`config.mk`:
```
export PLATFORM = asap7
export DESIGN_NAME = xaddsubt_arb_flat
export DESIGN_NICKNAME = d
export VERILOG_FILES = /design/src/rtl/xaddsubt_arb_if.sv /design/src/rtl/xaddsubt_arb.sv /design/src/flat_wrapper.sv
export SDC_FILE = /design/constraint.sdc
export NUM_CORES = 1
export LEC_CHECK = 0
export BUFFER_PORTS_ARGS = -buffer_cell BUFx2_ASAP7_75t_R
export CORE_UTILIZATION = 35
export CORNER = TC
export CTS_CLUSTER_SIZE = 8
export DETAILED_ROUTE_END_ITERATION = 8
export GPL_TIMING_DRIVEN = 0
export HOLD_SLACK_MARGIN = 2.0
export SETUP_SLACK_MARGIN = 30.0
export SKIP_LAST_GASP = 1
export SYNTH_ARGS = -nofsm -noshare
export SYNTH_HDL_FRONTEND = slang
export SYNTH_SLANG_ARGS = --single-unit
```
`constraint.sdc`:
```
# times in ps, capacitances in fF
create_clock -name clk -period 850 [get_ports clk]
set_clock_uncertainty 5 [all_clocks]
set_input_delay 170 -clock clk [delete_from_list [all_inputs] [get_ports clk]]
set_output_delay 170 -clock clk [all_outputs]
set_load 5 [all_outputs]
```
`src/rtl/xaddsubt_arb_if.sv`:
```
// Bundle of requester, hold and result signals for the shared add/sub arbiter.
// master: requester side (drives requests/operands/hold, observes grant/result).
// slave: arbiter side (observes requests, drives grant/result/status).
interface xaddsubt_arb_if #(
   parameter int BWID = 16,
   parameter int NREQ = 4
);
   localparam int IDW = (NREQ > 1) ? $clog2(NREQ) : 1;

   logic [NREQ-1:0]      iv_req;
   logic [NREQ-1:0]      iv_sub;
   logic [NREQ*BWID-1:0] iv_a;
   logic [NREQ*BWID-1:0] iv_b;
   logic                 i_hold;
   logic [NREQ-1:0]      ov_gnt;
   logic [BWID-1:0]      ov_res;
   logic [IDW-1:0]       ov_id;
   logic                 o_dv;
   logic [NREQ-1:0]      ov_dv;
   logic [15:0]          ov_issue_cnt;
   logic                 o_busy;

   modport master (
      output iv_req, iv_sub, iv_a, iv_b, i_hold,
      input  ov_gnt, ov_res, ov_id, o_dv, ov_dv, ov_issue_cnt, o_busy
   );

   modport slave (
      input  iv_req, iv_sub, iv_a, iv_b, i_hold,
      output ov_gnt, ov_res, ov_id, o_dv, ov_dv, ov_issue_cnt, o_busy
   );
endinterface

```
`src/rtl/xaddsubt_arb.sv`:
```
// Round-robin arbiter feeding one shared LATENCY-stage registered add/sub pipeline.
// Latency: grant in cycle t -> result with one-hot valid in cycle t+LATENCY.
// Backpressure: none downstream; i_hold suppresses grants while the pipeline drains.
// Ports: clk, i_rst_n (async active-low), bus (slave side of xaddsubt_arb_if).
module xaddsubt_arb #(
   parameter int BWID    = 16,
   parameter int NREQ    = 4,
   parameter int LATENCY = 1
) (
   input  logic          clk,
   input  logic          i_rst_n,
   xaddsubt_arb_if.slave bus
);
   localparam int IDW = (NREQ > 1) ? $clog2(NREQ) : 1;

   logic [IDW-1:0]  rr_ptr;
   logic [NREQ-1:0] gnt;
   logic [IDW-1:0]  gnt_id;
   logic            found;
   logic            issue;
   logic [BWID-1:0] sel_a;
   logic [BWID-1:0] sel_b;
   logic [BWID-1:0] sel_res;
   logic            sel_sub;

   logic [BWID-1:0] res_q [LATENCY];
   logic [IDW-1:0]  id_q  [LATENCY];
   logic [LATENCY-1:0] vld_q;
   logic [15:0]     issue_cnt;
   logic [NREQ-1:0] dv_oh;

   // Rotating search starting at rr_ptr; first pending requester wins.
   always_comb begin
      int idx;
      found  = 1'b0;
      gnt_id = '0;
      gnt    = '0;
      for (int i = 0; i < NREQ; i++) begin
         idx = int'(rr_ptr) + i;
         if (idx >= NREQ) idx = idx - NREQ;
         if (!found && bus.iv_req[idx]) begin
            found  = 1'b1;
            gnt_id = IDW'(idx);
         end
      end
      // Reset is included so no grant is reported while state is held cleared.
      if (found && !bus.i_hold && i_rst_n) gnt[gnt_id] = 1'b1;
   end

   assign issue   = |gnt;
   assign sel_a   = bus.iv_a[gnt_id*BWID +: BWID];
   assign sel_b   = bus.iv_b[gnt_id*BWID +: BWID];
   assign sel_sub = bus.iv_sub[gnt_id];
   // Carry/borrow fall off the top; results wrap mod 2^BWID.
   assign sel_res = sel_sub ? (sel_a - sel_b) : (sel_a + sel_b);

   always_ff @(posedge clk or negedge i_rst_n) begin
      if (!i_rst_n) begin
         rr_ptr    <= '0;
         issue_cnt <= '0;
         vld_q     <= '0;
         for (int s = 0; s < LATENCY; s++) begin
            res_q[s] <= '0;
            id_q[s]  <= '0;
         end
      end else begin
         if (issue) begin
            rr_ptr    <= (gnt_id == IDW'(NREQ - 1)) ? '0 : gnt_id + 1'b1;
            issue_cnt <= issue_cnt + 16'd1;
         end
         // Operation is computed at issue; later stages only carry it along.
         res_q[0] <= sel_res;
         id_q[0]  <= gnt_id;
         vld_q[0] <= issue;
         for (int s = 1; s < LATENCY; s++) begin
            res_q[s] <= res_q[s-1];
            id_q[s]  <= id_q[s-1];
            vld_q[s] <= vld_q[s-1];
         end
      end
   end

   always_comb begin
      dv_oh = '0;
      if (vld_q[LATENCY-1]) dv_oh[id_q[LATENCY-1]] = 1'b1;
   end

   assign bus.ov_gnt       = gnt;
   assign bus.ov_res       = res_q[LATENCY-1];
   assign bus.ov_id        = id_q[LATENCY-1];
   assign bus.o_dv         = vld_q[LATENCY-1];
   assign bus.ov_dv        = dv_oh;
   assign bus.ov_issue_cnt = issue_cnt;
   assign bus.o_busy       = |vld_q;
endmodule

```
`src/flat_wrapper.sv`:
```
// flat-port wrapper written by rule: the top's interface ports become plain ports
module xaddsubt_arb_flat 
#(
   parameter int BWID    = 16,
   parameter int NREQ    = 4,
   parameter int LATENCY = 1
)
  (clk, i_rst_n, bus_iv_req, bus_iv_sub, bus_iv_a, bus_iv_b, bus_i_hold, bus_ov_gnt, bus_ov_res, bus_ov_id, bus_o_dv, bus_ov_dv, bus_ov_issue_cnt, bus_o_busy);
  xaddsubt_arb_if #(.BWID(BWID), .NREQ(NREQ)) bus_i ();
  input  logic clk;
  input  logic i_rst_n;
  input wire logic [$bits(bus_i.iv_req)-1:0] bus_iv_req;
  input wire logic [$bits(bus_i.iv_sub)-1:0] bus_iv_sub;
  input wire logic [$bits(bus_i.iv_a)-1:0] bus_iv_a;
  input wire logic [$bits(bus_i.iv_b)-1:0] bus_iv_b;
  input wire logic [$bits(bus_i.i_hold)-1:0] bus_i_hold;
  output wire logic [$bits(bus_i.ov_gnt)-1:0] bus_ov_gnt;
  output wire logic [$bits(bus_i.ov_res)-1:0] bus_ov_res;
  output wire logic [$bits(bus_i.ov_id)-1:0] bus_ov_id;
  output wire logic [$bits(bus_i.o_dv)-1:0] bus_o_dv;
  output wire logic [$bits(bus_i.ov_dv)-1:0] bus_ov_dv;
  output wire logic [$bits(bus_i.ov_issue_cnt)-1:0] bus_ov_issue_cnt;
  output wire logic [$bits(bus_i.o_busy)-1:0] bus_o_busy;
  assign bus_i.iv_req = bus_iv_req;
  assign bus_i.iv_sub = bus_iv_sub;
  assign bus_i.iv_a = bus_iv_a;
  assign bus_i.iv_b = bus_iv_b;
  assign bus_i.i_hold = bus_i_hold;
  assign bus_ov_gnt = bus_i.ov_gnt;
  assign bus_ov_res = bus_i.ov_res;
  assign bus_ov_id = bus_i.ov_id;
  assign bus_o_dv = bus_i.o_dv;
  assign bus_ov_dv = bus_i.ov_dv;
  assign bus_ov_issue_cnt = bus_i.ov_issue_cnt;
  assign bus_o_busy = bus_i.o_busy;
  xaddsubt_arb #(.BWID(BWID), .NREQ(NREQ), .LATENCY(LATENCY)) u_core (.clk(clk), .i_rst_n(i_rst_n), .bus(bus_i));
endmodule
```
# Word level (Yosys, flattened, before mapping)
# Cells that the tools add are included.
word_totals:
  reg_bits: 37
  inputBits: 139
  out_inout_bits: 44
op_classes:
  eq_ne: 1
  shift: 2
  n_mux: 34
  addsub: 11
  order_cmp: 12
  n_reduce_logical: 12
op_table:
  columns: ["cell", "n"]
  rows:
  - ["$lt 32x4->1 const B", 4]
  - ["$mux 32", 4]
  - ["$shiftx 64x7->16", 2]
  - ["$ge 32x4->1 const B", 3]
  - ["$sub 32x4->32 const B", 3]
  - ["$add 16x1->16 const B", 1]
  - ["$add 16x16->16", 1]
  - ["$mux 16", 1]
  - ["$sub 16x16->16", 1]
  - ["$mux 1", 15]
  - ["$bmux 1 s2", 5]
  - ["$mux 2", 5]
  - ["$mux 4", 2]
  - ["$logic_and 1x1->1", 7]
  - ["$add 2x2->3 const B", 2]
  - ["$lt 2x3->1 const B", 2]
  - ["$demux 1 s2", 2]
  - ["$ge 2x1->1 const B", 2]
  - ["$logic_not 1->1", 4]
  - ["$reduce_or 4->1", 1]
  - ["$sub 2x3->4 const B", 1]
  - ["$add 2x1->3 const B", 1]
  - ["$ge 2x3->1 const B", 1]
  - ["$add 2x1->2 const B", 1]
  - ["$eq 2x2->1 const B", 1]

# Depth between registers and ports, before layout
# Gate-level depths: netlist of run 1.
logic_depth:
  ltp_word: 21
  depth_mapped: 20
  ltp_nobuf: 16

# Least setup slack after synthesis of run 1
# OpenSTA, ideal clock, no wires.
synth_timing:
  path_type: "in2reg"
  startpoint: "input port bus_iv_req[2]"
  endpoint: "register u_core.res_q, in the netlist u_core.bus.ov_res[13]"
  path_slack_ps: 125.6
  setup_ps: 18.9
  arrival_time_ps: 700.5
  stages: 20
  path_cell_list: "INVx1 > OR3x2 > NAND3x2 > BUFx6f > INVx1 > BUFx2 > BUFx2 > BUFx2 > AND2x2 > OR3x1 > OA21x2 > NOR2x1 > FAx1 > FAx1 > AOI21x1 > OA22x2 > OA221x2 > AO211x2 > AO21x1 > XOR2x2"
synth_between:
  elab_chain_len: 16
synth_lines:
  columns: ["item", "line_no", "rtl"]
  rows:
  - ["start: declaration", "flat_wrapper.sv:12", "input wire logic [$bits(bus_i.iv_req)-1:0] bus_iv_req;"]
  - ["$bmux 1 s2", "xaddsubt_arb.sv:41", "if (!found && bus.iv_req[idx]) begin"]
  - ["$mux 1 (implied by the code) (2 in series)", "xaddsubt_arb.sv:41", null]
  - ["$mux 1", "xaddsubt_arb.sv:41", null]
  - ["$logic_not 1->1", "xaddsubt_arb.sv:41", null]
  - ["$logic_and 1x1->1", "xaddsubt_arb.sv:41", null]
  - ["$mux 1", "xaddsubt_arb.sv:41", null]
  - ["$logic_not 1->1", "xaddsubt_arb.sv:41", null]
  - ["$logic_and 1x1->1", "xaddsubt_arb.sv:41", null]
  - ["$mux 1", "xaddsubt_arb.sv:41", null]
  - ["$logic_not 1->1", "xaddsubt_arb.sv:41", null]
  - ["$logic_and 1x1->1", "xaddsubt_arb.sv:41", null]
  - ["$mux 2 *", "xaddsubt_arb.sv:41", null]
  - ["via u_core.gnt_id[0]", "xaddsubt_arb.sv:18", "logic [IDW-1:0] gnt_id;"]
  - ["$shiftx 64x7->16 (tied with other cells)", "xaddsubt_arb.sv:51", "assign sel_a = bus.iv_a[gnt_id*BWID +: BWID];"]
  - ["$add 16x16->16 (tied with other cells)", "xaddsubt_arb.sv:55", "assign sel_res = sel_sub ? (sel_a - sel_b) : (sel_a + sel_b);"]
  - ["$mux 16 *", "xaddsubt_arb.sv:55", null]
  - ["via u_core.sel_res[13]", "xaddsubt_arb.sv:23", "logic [BWID-1:0] sel_res;"]
  - ["end signal: indexed assignment", "xaddsubt_arb.sv:76", "res_q[s] <= res_q[s-1];"]
  - ["end: declaration", "xaddsubt_arb.sv:26", "logic [BWID-1:0] res_q [LATENCY];"]
# The timed path passes the listed nets; every way through them passes the cells marked *. The select of a mux whose other input is x is not followed.
# A chain may end at the register's enable or synchronous reset.

# Final worst setup path of run 1
# Same ends and word-level chain as after synthesis.

==> results of run 1 <==
[sequential cells by signal, summed over array words and instances, names as in the netlist]
| name | cells |
|---|---|
| u_core.bus.o_busy | 1 |
| u_core.bus.ov_res | 16 |
| u_core.bus.ov_issue_cnt | 16 |
| u_core.rr_ptr | 2 |
| u_core.bus.ov_id | 2 |
[kinds of logic after synthesis]
family	Yosys count	synth area share
other	1	0.000593
and+or+nand+nor	249	0.316
adders and majority gates	7	0.0144
DFF	37	0.190
buffers and inverters	80	0.0652
AOI/OAI and AO/OA	180	0.331
xor gates and xnor gates	38	0.0832
[worst max-delay path: cells and delay by family]
kind	cells	cell delay, ps
buf+inv	7	182
compound gates	7	188
xor+xnor	1	33
simple gates	4	122
fa+ha+maj	2	73
[power groups by stage]
stage | Clock [W] | Combinational [W] | Sequential, W
final | 0.0000388 | 0.000573 | 0.0000909
after floorplan | 0 | 0.000495 | 0.0000914
after global routing | 0.0000414 | 0.000602 | 0.0000920
after CTS | 0.0000395 | 0.000575 | 0.0000910
after global placement | 0 | 0.000574 | 0.0000925
after detailed placement | 0 | 0.000575 | 0.0000924
[stage by stage]
stage / setup WS [ps] / power [W] / hold slack, ps / instance area (um^2) / cells
after detailed placement: 45.5 / 0.000667 / 72.0 / 91.7 / 916
final: 104 / 0.000703 / 69.4 / 92.7 / 924
after CTS: 102 / 0.000706 / 69.3 / 92.7 / 924
after global placement: 42.9 / 0.000666 / 70.8 / 91.7 / 916
after global routing: 79.7 / 0.000735 / 72.0 / 92.7 / 924
after floorplan: 126 / 0.000586 / 68.9 / 75.3 / 628
[routing by layer]
| layer | GRT usage | vias to the layer above | share of wire |
|---|---|---|---|
| M5 | 0.0321 | 0 | 0.079 |
| M4 | 0.0226 | 127 | 0.075 |
| M7 | 0 | - | 0 |
| M2 | 0.181 | 3241 | 0.38 |
| M3 | 0.155 | 353 | 0.46 |
| M1 | - | 2562 | - |
| M6 | 0 | 0 | 0 |
[final timing paths]
kind / from / cells past startpoint / to / slack, ps
max in group asynchronous: i_rst_n / 1 / u_core.bus.ov_res[11] / 663
worst max register to register: u_core.rr_ptr[1] / 19 / u_core.bus.ov_res[13] / 152
worst max-delay path: bus_iv_req[2] / 21 / u_core.bus.ov_res[13] / 104
worst min register to register: u_core.bus.ov_issue_cnt[4] / 2 / u_core.bus.ov_issue_cnt[5] / 69
worst min-delay path: u_core.bus.ov_issue_cnt[4] / 2 / u_core.bus.ov_issue_cnt[5] / 69
min in group asynchronous: i_rst_n / 1 / u_core.bus.ov_issue_cnt[2] / 126
[Yosys cell counts (all sizes together), types with 16 or more instances]
| cell type | count |
|---|---|
| AOI21 | 20 |
| AND4 | 37 |
| AO211 | 22 |
| DFFASRHQN | 37 |
| AND3 | 16 |
| NAND2 | 33 |
| XNOR2 | 34 |
| AO21 | 37 |
| AND2 | 83 |
| OA21 | 18 |
| OR3 | 29 |
| BUF | 33 |
| OA211 | 17 |
| INV | 47 |
[layout make-up]
cell class | instances | area share
buffer | 33 | 0.0292
clock buffer | 7 | 0.00991
clock inverter | 1 | 0.000944
inverter | 47 | 0.0226
multi-input combinational | 474 | 0.592
sequential | 37 | 0.151
tap | 106 | 0.0333
tie | 37 | 0.0175
timing repair buffer | 182 | 0.143
==> results.txt, run 1 <==
The relative contribution of the clock network to total power came out at 0.055. The M3 routed wirelength came out at 841 um. The overall global routing resource usage is 0.0801. The cell sitting at the root of the clock tree is a BUFx4_ASAP7_75t_R. The floorplan step defined a core boundary enclosing 207 um^2. The critical path is of the primary input to flip-flop type. The tightest min-delay check is of the flip-flop to flip-flop type. In the synthesized netlist the dominant register cell turns out to be DFFASRHQNx1_ASAP7_75t_R. The shortest clock period the worst path allows after layout came out at 746 ps. The clock network latency to the later pin of the worst-skew pair came out at 57 ps.

The sequential fraction of design power came out at 0.129. Compared with the post-synthesis result, the final layout area differs by 25.7%. Once detailed placement completed, the half-perimeter wirelength came to 1.56 mm. The share of post-route cells with drive strength above 1 is 0.531. For this block, the initial DRC count from the detailed router was 190. Once the clock tree was built, the resizer swapped 0 gates to a different size. Of the synthesized area, sequential elements account for 0.190.

Global routing finished with a remaining overflow of 0. In this run the power spent charging and discharging nets is 0.000323 W. The timing-limited maximum frequency is 1.34 GHz. The maximum vdd drop is 2.02 mV. The number of inserted filler cells in the final layout came out at 1192. The delay contributed by the slowest stage of the critical path came out at 49 ps. After synthesis, the netlist uses 50 different library cells. TritonCTS built the clock tree.

The async set-reset flop share out of synthesis is 1.00. The largest total area in the synthesized netlist belongs to DFFASRHQNx1_ASAP7_75t_R. The final routed wirelength across all metal layers came out at 1.82 mm.

The worst slew margin relative to its limit came out at 0.430. Across the whole layout, storage elements account for 14.0 um^2. After technology mapping, the gate count stands at 592. For this run, the number of Yosys warnings is 1. At the end of the flow, the number of nets in the layout was 958. The most frequent cell on the critical path is BUFx2_ASAP7_75t_R. The slowest stage of the critical path is the OR3x2_ASAP7_75t_R cell.

The top cell types in the final layout, fill and taps aside, are BUFx2_ASAP7_75t_R, AND2x2_ASAP7_75t_R, INVx1_ASAP7_75t_R. The starting utilization of the core area came out at 0.356. The number of buffers created by CTS came out at 5. The vias after detailed routing came out at 6283.

The proportion of total power due to net switching is 0.460. The synthesized area per cell is 0.125 um^2. The final antenna diode count is 0. The average wire length per cell after detail routing came out at 1.97 um.

The I/O pin count is 183. In this run, post-CTS hold repair placed 0 buffers. The internal power came out at 0.000379 W. The run finished with clean final reports.

The total count of hold-check failures in the final report came out at 0. The H-tree generated during clock tree synthesis spans 2 levels. The via count of the first global-routing pass came out at 5990. The number of nets still failing antenna checks after routing came out at 0. Setup violations remaining at the end of the flow were counted as 0. The maximum buffer depth of the clock tree is 2. The combinational power share is 0.815. The number of standard-cell rows in the floorplan is 53. The transition time at the pin with the least slew margin is 182 ps. The leakage component of the power is 67.3 nW.

The global-route wire length before repair came out at 2.83 mm. The via count normalized by instance count is 6.80. The total standard cell area after synthesis is 73.8 um^2. Setup repair after global routing left no endpoint under its margin. The largest fanout on the critical path came out at 10. The final-layout setup total negative slack is 0 ps. The tool flagged a number of max-cap violations equal to 0. The number of buffer cells added on primary ports came out at 182.

At the end of routability-driven placement, the weighted congestion stood at 0.553. The cell area power density came out at 7580 mW/mm^2. The TritonCTS sink count is 37.

The part of the cycle the worst path needs came out at 0.877. The final cell utilization of the core is 0.448. The area share of the largest cell type after synthesis came out at 0.190.

The height of the die came out at 16.5 um. The die span in x came out at 16.5 um. The total count of max-transition violations in the final report is 0.

The element type at the critical path start is a primary input. The data arrival time at the worst-slack endpoint is 779 ps. The pin count of the biggest net entering global routing came out at 39. The remaining design rule violation count is 0. The most common cell after layout, fill and taps aside is BUFx2_ASAP7_75t_R. The combined area of the multi-input logic cells is 54.9 um^2.

Ranked by total cell area, the synthesized netlist is headed by DFFASRHQNx1_ASAP7_75t_R, AND2x2_ASAP7_75t_R, AO211x2_ASAP7_75t_R, XNOR2x2_ASAP7_75t_R, AND4x1_ASAP7_75t_R. STA classifies the critical path endpoint as a flip-flop. The count of state elements after synthesis is 37. Traced cell by cell, the critical path runs through BUFx2, INVx1, OR3x2, NAND3x2, BUFx6f, INVx1, BUFx2, BUFx2, BUFx2, AND2x2, AO21x1, OA21x2, NOR2x1, FAx1, FAx1, AOI21x1, OA22x2, OA221x2, AO211x2, AO21x1, XOR2x2. The M2 routed wirelength after detailed routing is 698 um.

The wire length on M4 is 137 um. The first-pass iteration count of the detailed router is 3. The count of buffers added by post-CTS timing repair for setup came out at 0. The die outline area came out at 273 um^2.

For the worst setup path, the data required time is 883 ps. The clock transition at the registers of the reported paths is 23 ps.
Power figures use the tool's default switching activity.
==> run 2: changes to the inputs <==
- PLACE_DENSITY: not set -> 0.64
==> results.txt, run 2 (synthesis results as in run 1) <==
The pin count of the biggest net entering global routing is 39. The starting utilization of the core area is 0.356. The internal portion of the total power is 0.000379 W. The deepest level of the CTS H-tree came out at 2. The remaining design rule violation count came out at 0. The global placement routability congestion is 0.561. The maximum buffer depth of the clock tree is 2. The die outline area came out at 273 um^2.

The required time of the worst setup path is 883 ps. In this run the static leakage power is 67.3 nW. The height of the die is 16.5 um.

The library cell used most frequently in the layout, excluding fill and tap cells, is BUFx2_ASAP7_75t_R. Counting the buffers created by CTS gives 5. In the global route stage, overall resource usage came out at 0.0781. The cell area power density is 7560 mW/mm^2. The quantity of gates resized following cts came out at 0. The total congestion overflow is 0.

The worst register-to-register path ends at u_core.bus.ov_res[13]. The vias after detailed routing is 6276. The clock network latency to the later pin of the worst-skew pair is 56 ps.

The average wire length per cell after detail routing is 1.90 um. Across the VDD grid, the largest voltage drop is 2.08 mV. The number of nets in the finished design is 958.

The net switching component of the power is 0.000322 W. The final-layout setup total negative slack came out at 0 ps. The total count of max-transition violations in the final report is 0. The number of max-cap violations is 0. Counting tap cells, the placed design contains a total of 916 instances. The hold-critical path endpoint is u_core.bus.ov_issue_cnt[5].

The number of buffer cells added on primary ports is 182. The worst hold path belongs to the class flip-flop to flip-flop. The transition time at the pin with the least slew margin came out at 179 ps. The minimum setup slack among reg-to-reg paths is 151 ps. Clock-pin slew was measured on the worst setup and hold paths at 23 ps. The final non-filler cell total is 924. The depth of the most critical reg-to-reg path came out at 19.

The start point of the worst hold path is u_core.bus.ov_issue_cnt[4]. The starting DRC count in detailed routing came out at 140. The setup path with the least slack is of type primary input to flip-flop. The worst setup path is launched from a primary input. The tree is rooted in a BUFx4_ASAP7_75t_R. The die is 16.5 um wide.

In this run the critical register-to-register path is launched from u_core.rr_ptr[1]. The worst setup path is captured at a flip-flop. The run finished with clean final reports. The global-route wire length before repair is 2.79 mm. The proportion of total power due to net switching came out at 0.459. The setup slack at placement came out at 46.6 ps. Setup violations remaining at the end of the flow were counted as 0. The sequential fraction of design power came out at 0.130. The final antenna diode count is 0. Setup repair after global routing left no endpoint under its margin. Compared with the post-synthesis result, the final layout area differs by 25.7%. The number of nets still failing antenna checks after routing is 0. The clock tree from TritonCTS is built. The part of the cycle the worst path needs is 0.880. The HPWL after detailed placement is 1.54 mm.

The data arrival time at the worst-slack endpoint is 781 ps. The shortest clock period the worst path allows after layout is 748 ps. The number of cells traversed by the worst hold path is 2.

Of the total power, the clock network draws 0.055. The total count of hold-check failures in the final report came out at 0. The count of hold-fix buffers inserted at cts is 0. The TritonCTS sink count came out at 37. The post-layout worst setup margin came out at 102 ps. In the final layout, the share of cells above drive strength 1 is 0.531. The via count of the first global-routing pass came out at 6052.

The first TritonRoute pass finished after 4 iterations. The final routed wirelength across all metal layers is 1.76 mm. The via count normalized by instance count came out at 6.79. The worst slew margin relative to its limit came out at 0.441.

The largest fanout on the critical path is 10. The timing-limited maximum frequency came out at 1.34 GHz. The I/O pin count came out at 183. The number of standard-cell rows in the floorplan came out at 53. In the layout the commonest cells are BUFx2_ASAP7_75t_R, AND2x2_ASAP7_75t_R, INVx1_ASAP7_75t_R. The combinational power share is 0.815. The count of buffers added by post-CTS timing repair for setup is 0. The standard cell core area came out at 207 um^2.
## run 2: cell counts in the layout (fill, tap and decap cells not counted)
Identical to the previous run, type by type.
## run 2: area by class of cell
class	count	area [um^2]
Clock inverter	1	0.0875
Sequential cell	37	14.0
Fill cell	1155	114
Multi-Input combinational cell	474	54.9
Inverter	47	2.10
Clock buffer	7	0.919
Buffer	33	2.71
Tie cell	37	1.62
Timing Repair Buffer	182	13.3
Tap cell	106	3.09
## run 2: metal layers
| layer | wire length, um | track usage | vias up |
|---|---|---|---|
| M7 | 0 | 0 | - |
| M4 | 153 | 0.0230 | 123 |
| M2 | 674 | 0.176 | 3248 |
| M1 | - | - | 2561 |
| M6 | 0 | 0 | 0 |
| M3 | 785 | 0.149 | 344 |
| M5 | 145 | 0.0339 | 0 |
## run 2: worst max path at each step
stage                  start                    end  slack, ps  depth (start not counted)
6_report       bus_iv_req[2]  u_core.bus.ov_res[13]        102                         21
2_1_floorplan  bus_iv_req[2]  u_core.bus.ov_res[13]        126                         20
3_5_place_dp   bus_iv_req[2]  u_core.bus.ov_res[13]         47                         21
3_3_place_gp   bus_iv_req[2]  u_core.bus.ov_res[13]         47                         21
4_1_cts        bus_iv_req[2]  u_core.bus.ov_res[13]        103                         21
5_1_grt        bus_iv_req[2]  u_core.bus.ov_res[13]         82                         21
## run 2: metrics by stage
step | hold WS, ps | power (W) | util | cell area, um^2
floorplan | 68.9 | 0.000586 | - | 75.3
detailed placement | 71.6 | 0.000666 | 0.443 | 91.7
CTS | 70.8 | 0.000705 | 0.448 | 92.7
finish | 70.7 | 0.000701 | 0.448 | 92.7
global placement | 70.4 | 0.000665 | 0.443 | 91.7
global route | 73.0 | 0.000732 | 0.448 | 92.7
## run 2: worst max-delay path, stage by stage
cell	delay (ps)
BUFx2_ASAP7_75t_R	20
INVx1_ASAP7_75t_R	9
OR3x2_ASAP7_75t_R	49
NAND3x2_ASAP7_75t_R	30
BUFx6f_ASAP7_75t_R	28
INVx1_ASAP7_75t_R	16
BUFx2_ASAP7_75t_R	33
BUFx2_ASAP7_75t_R	37
BUFx2_ASAP7_75t_R	40
AND2x2_ASAP7_75t_R	28
OR3x1_ASAP7_75t_R	28
OA21x2_ASAP7_75t_R	21
NOR2x1_ASAP7_75t_R	15
FAx1_ASAP7_75t_R	30
FAx1_ASAP7_75t_R	44
AOI21x1_ASAP7_75t_R	18
OA22x2_ASAP7_75t_R	32
OA221x2_ASAP7_75t_R	38
AO211x2_ASAP7_75t_R	29
AO21x1_ASAP7_75t_R	24
XOR2x2_ASAP7_75t_R	33
## run 2: power by group through the flow
| stage | sequential, W | clock (W) | combinational (W) |
|---|---|---|---|
| 2_1_floorplan | 0.0000914 | 0 | 0.000495 |
| 3_3_place_gp | 0.0000923 | 0 | 0.000572 |
| 3_5_place_dp | 0.0000925 | 0 | 0.000573 |
| 4_1_cts | 0.0000910 | 0.0000394 | 0.000574 |
| 5_1_grt | 0.0000921 | 0.0000407 | 0.000600 |
| 6_report | 0.0000908 | 0.0000386 | 0.000572 |
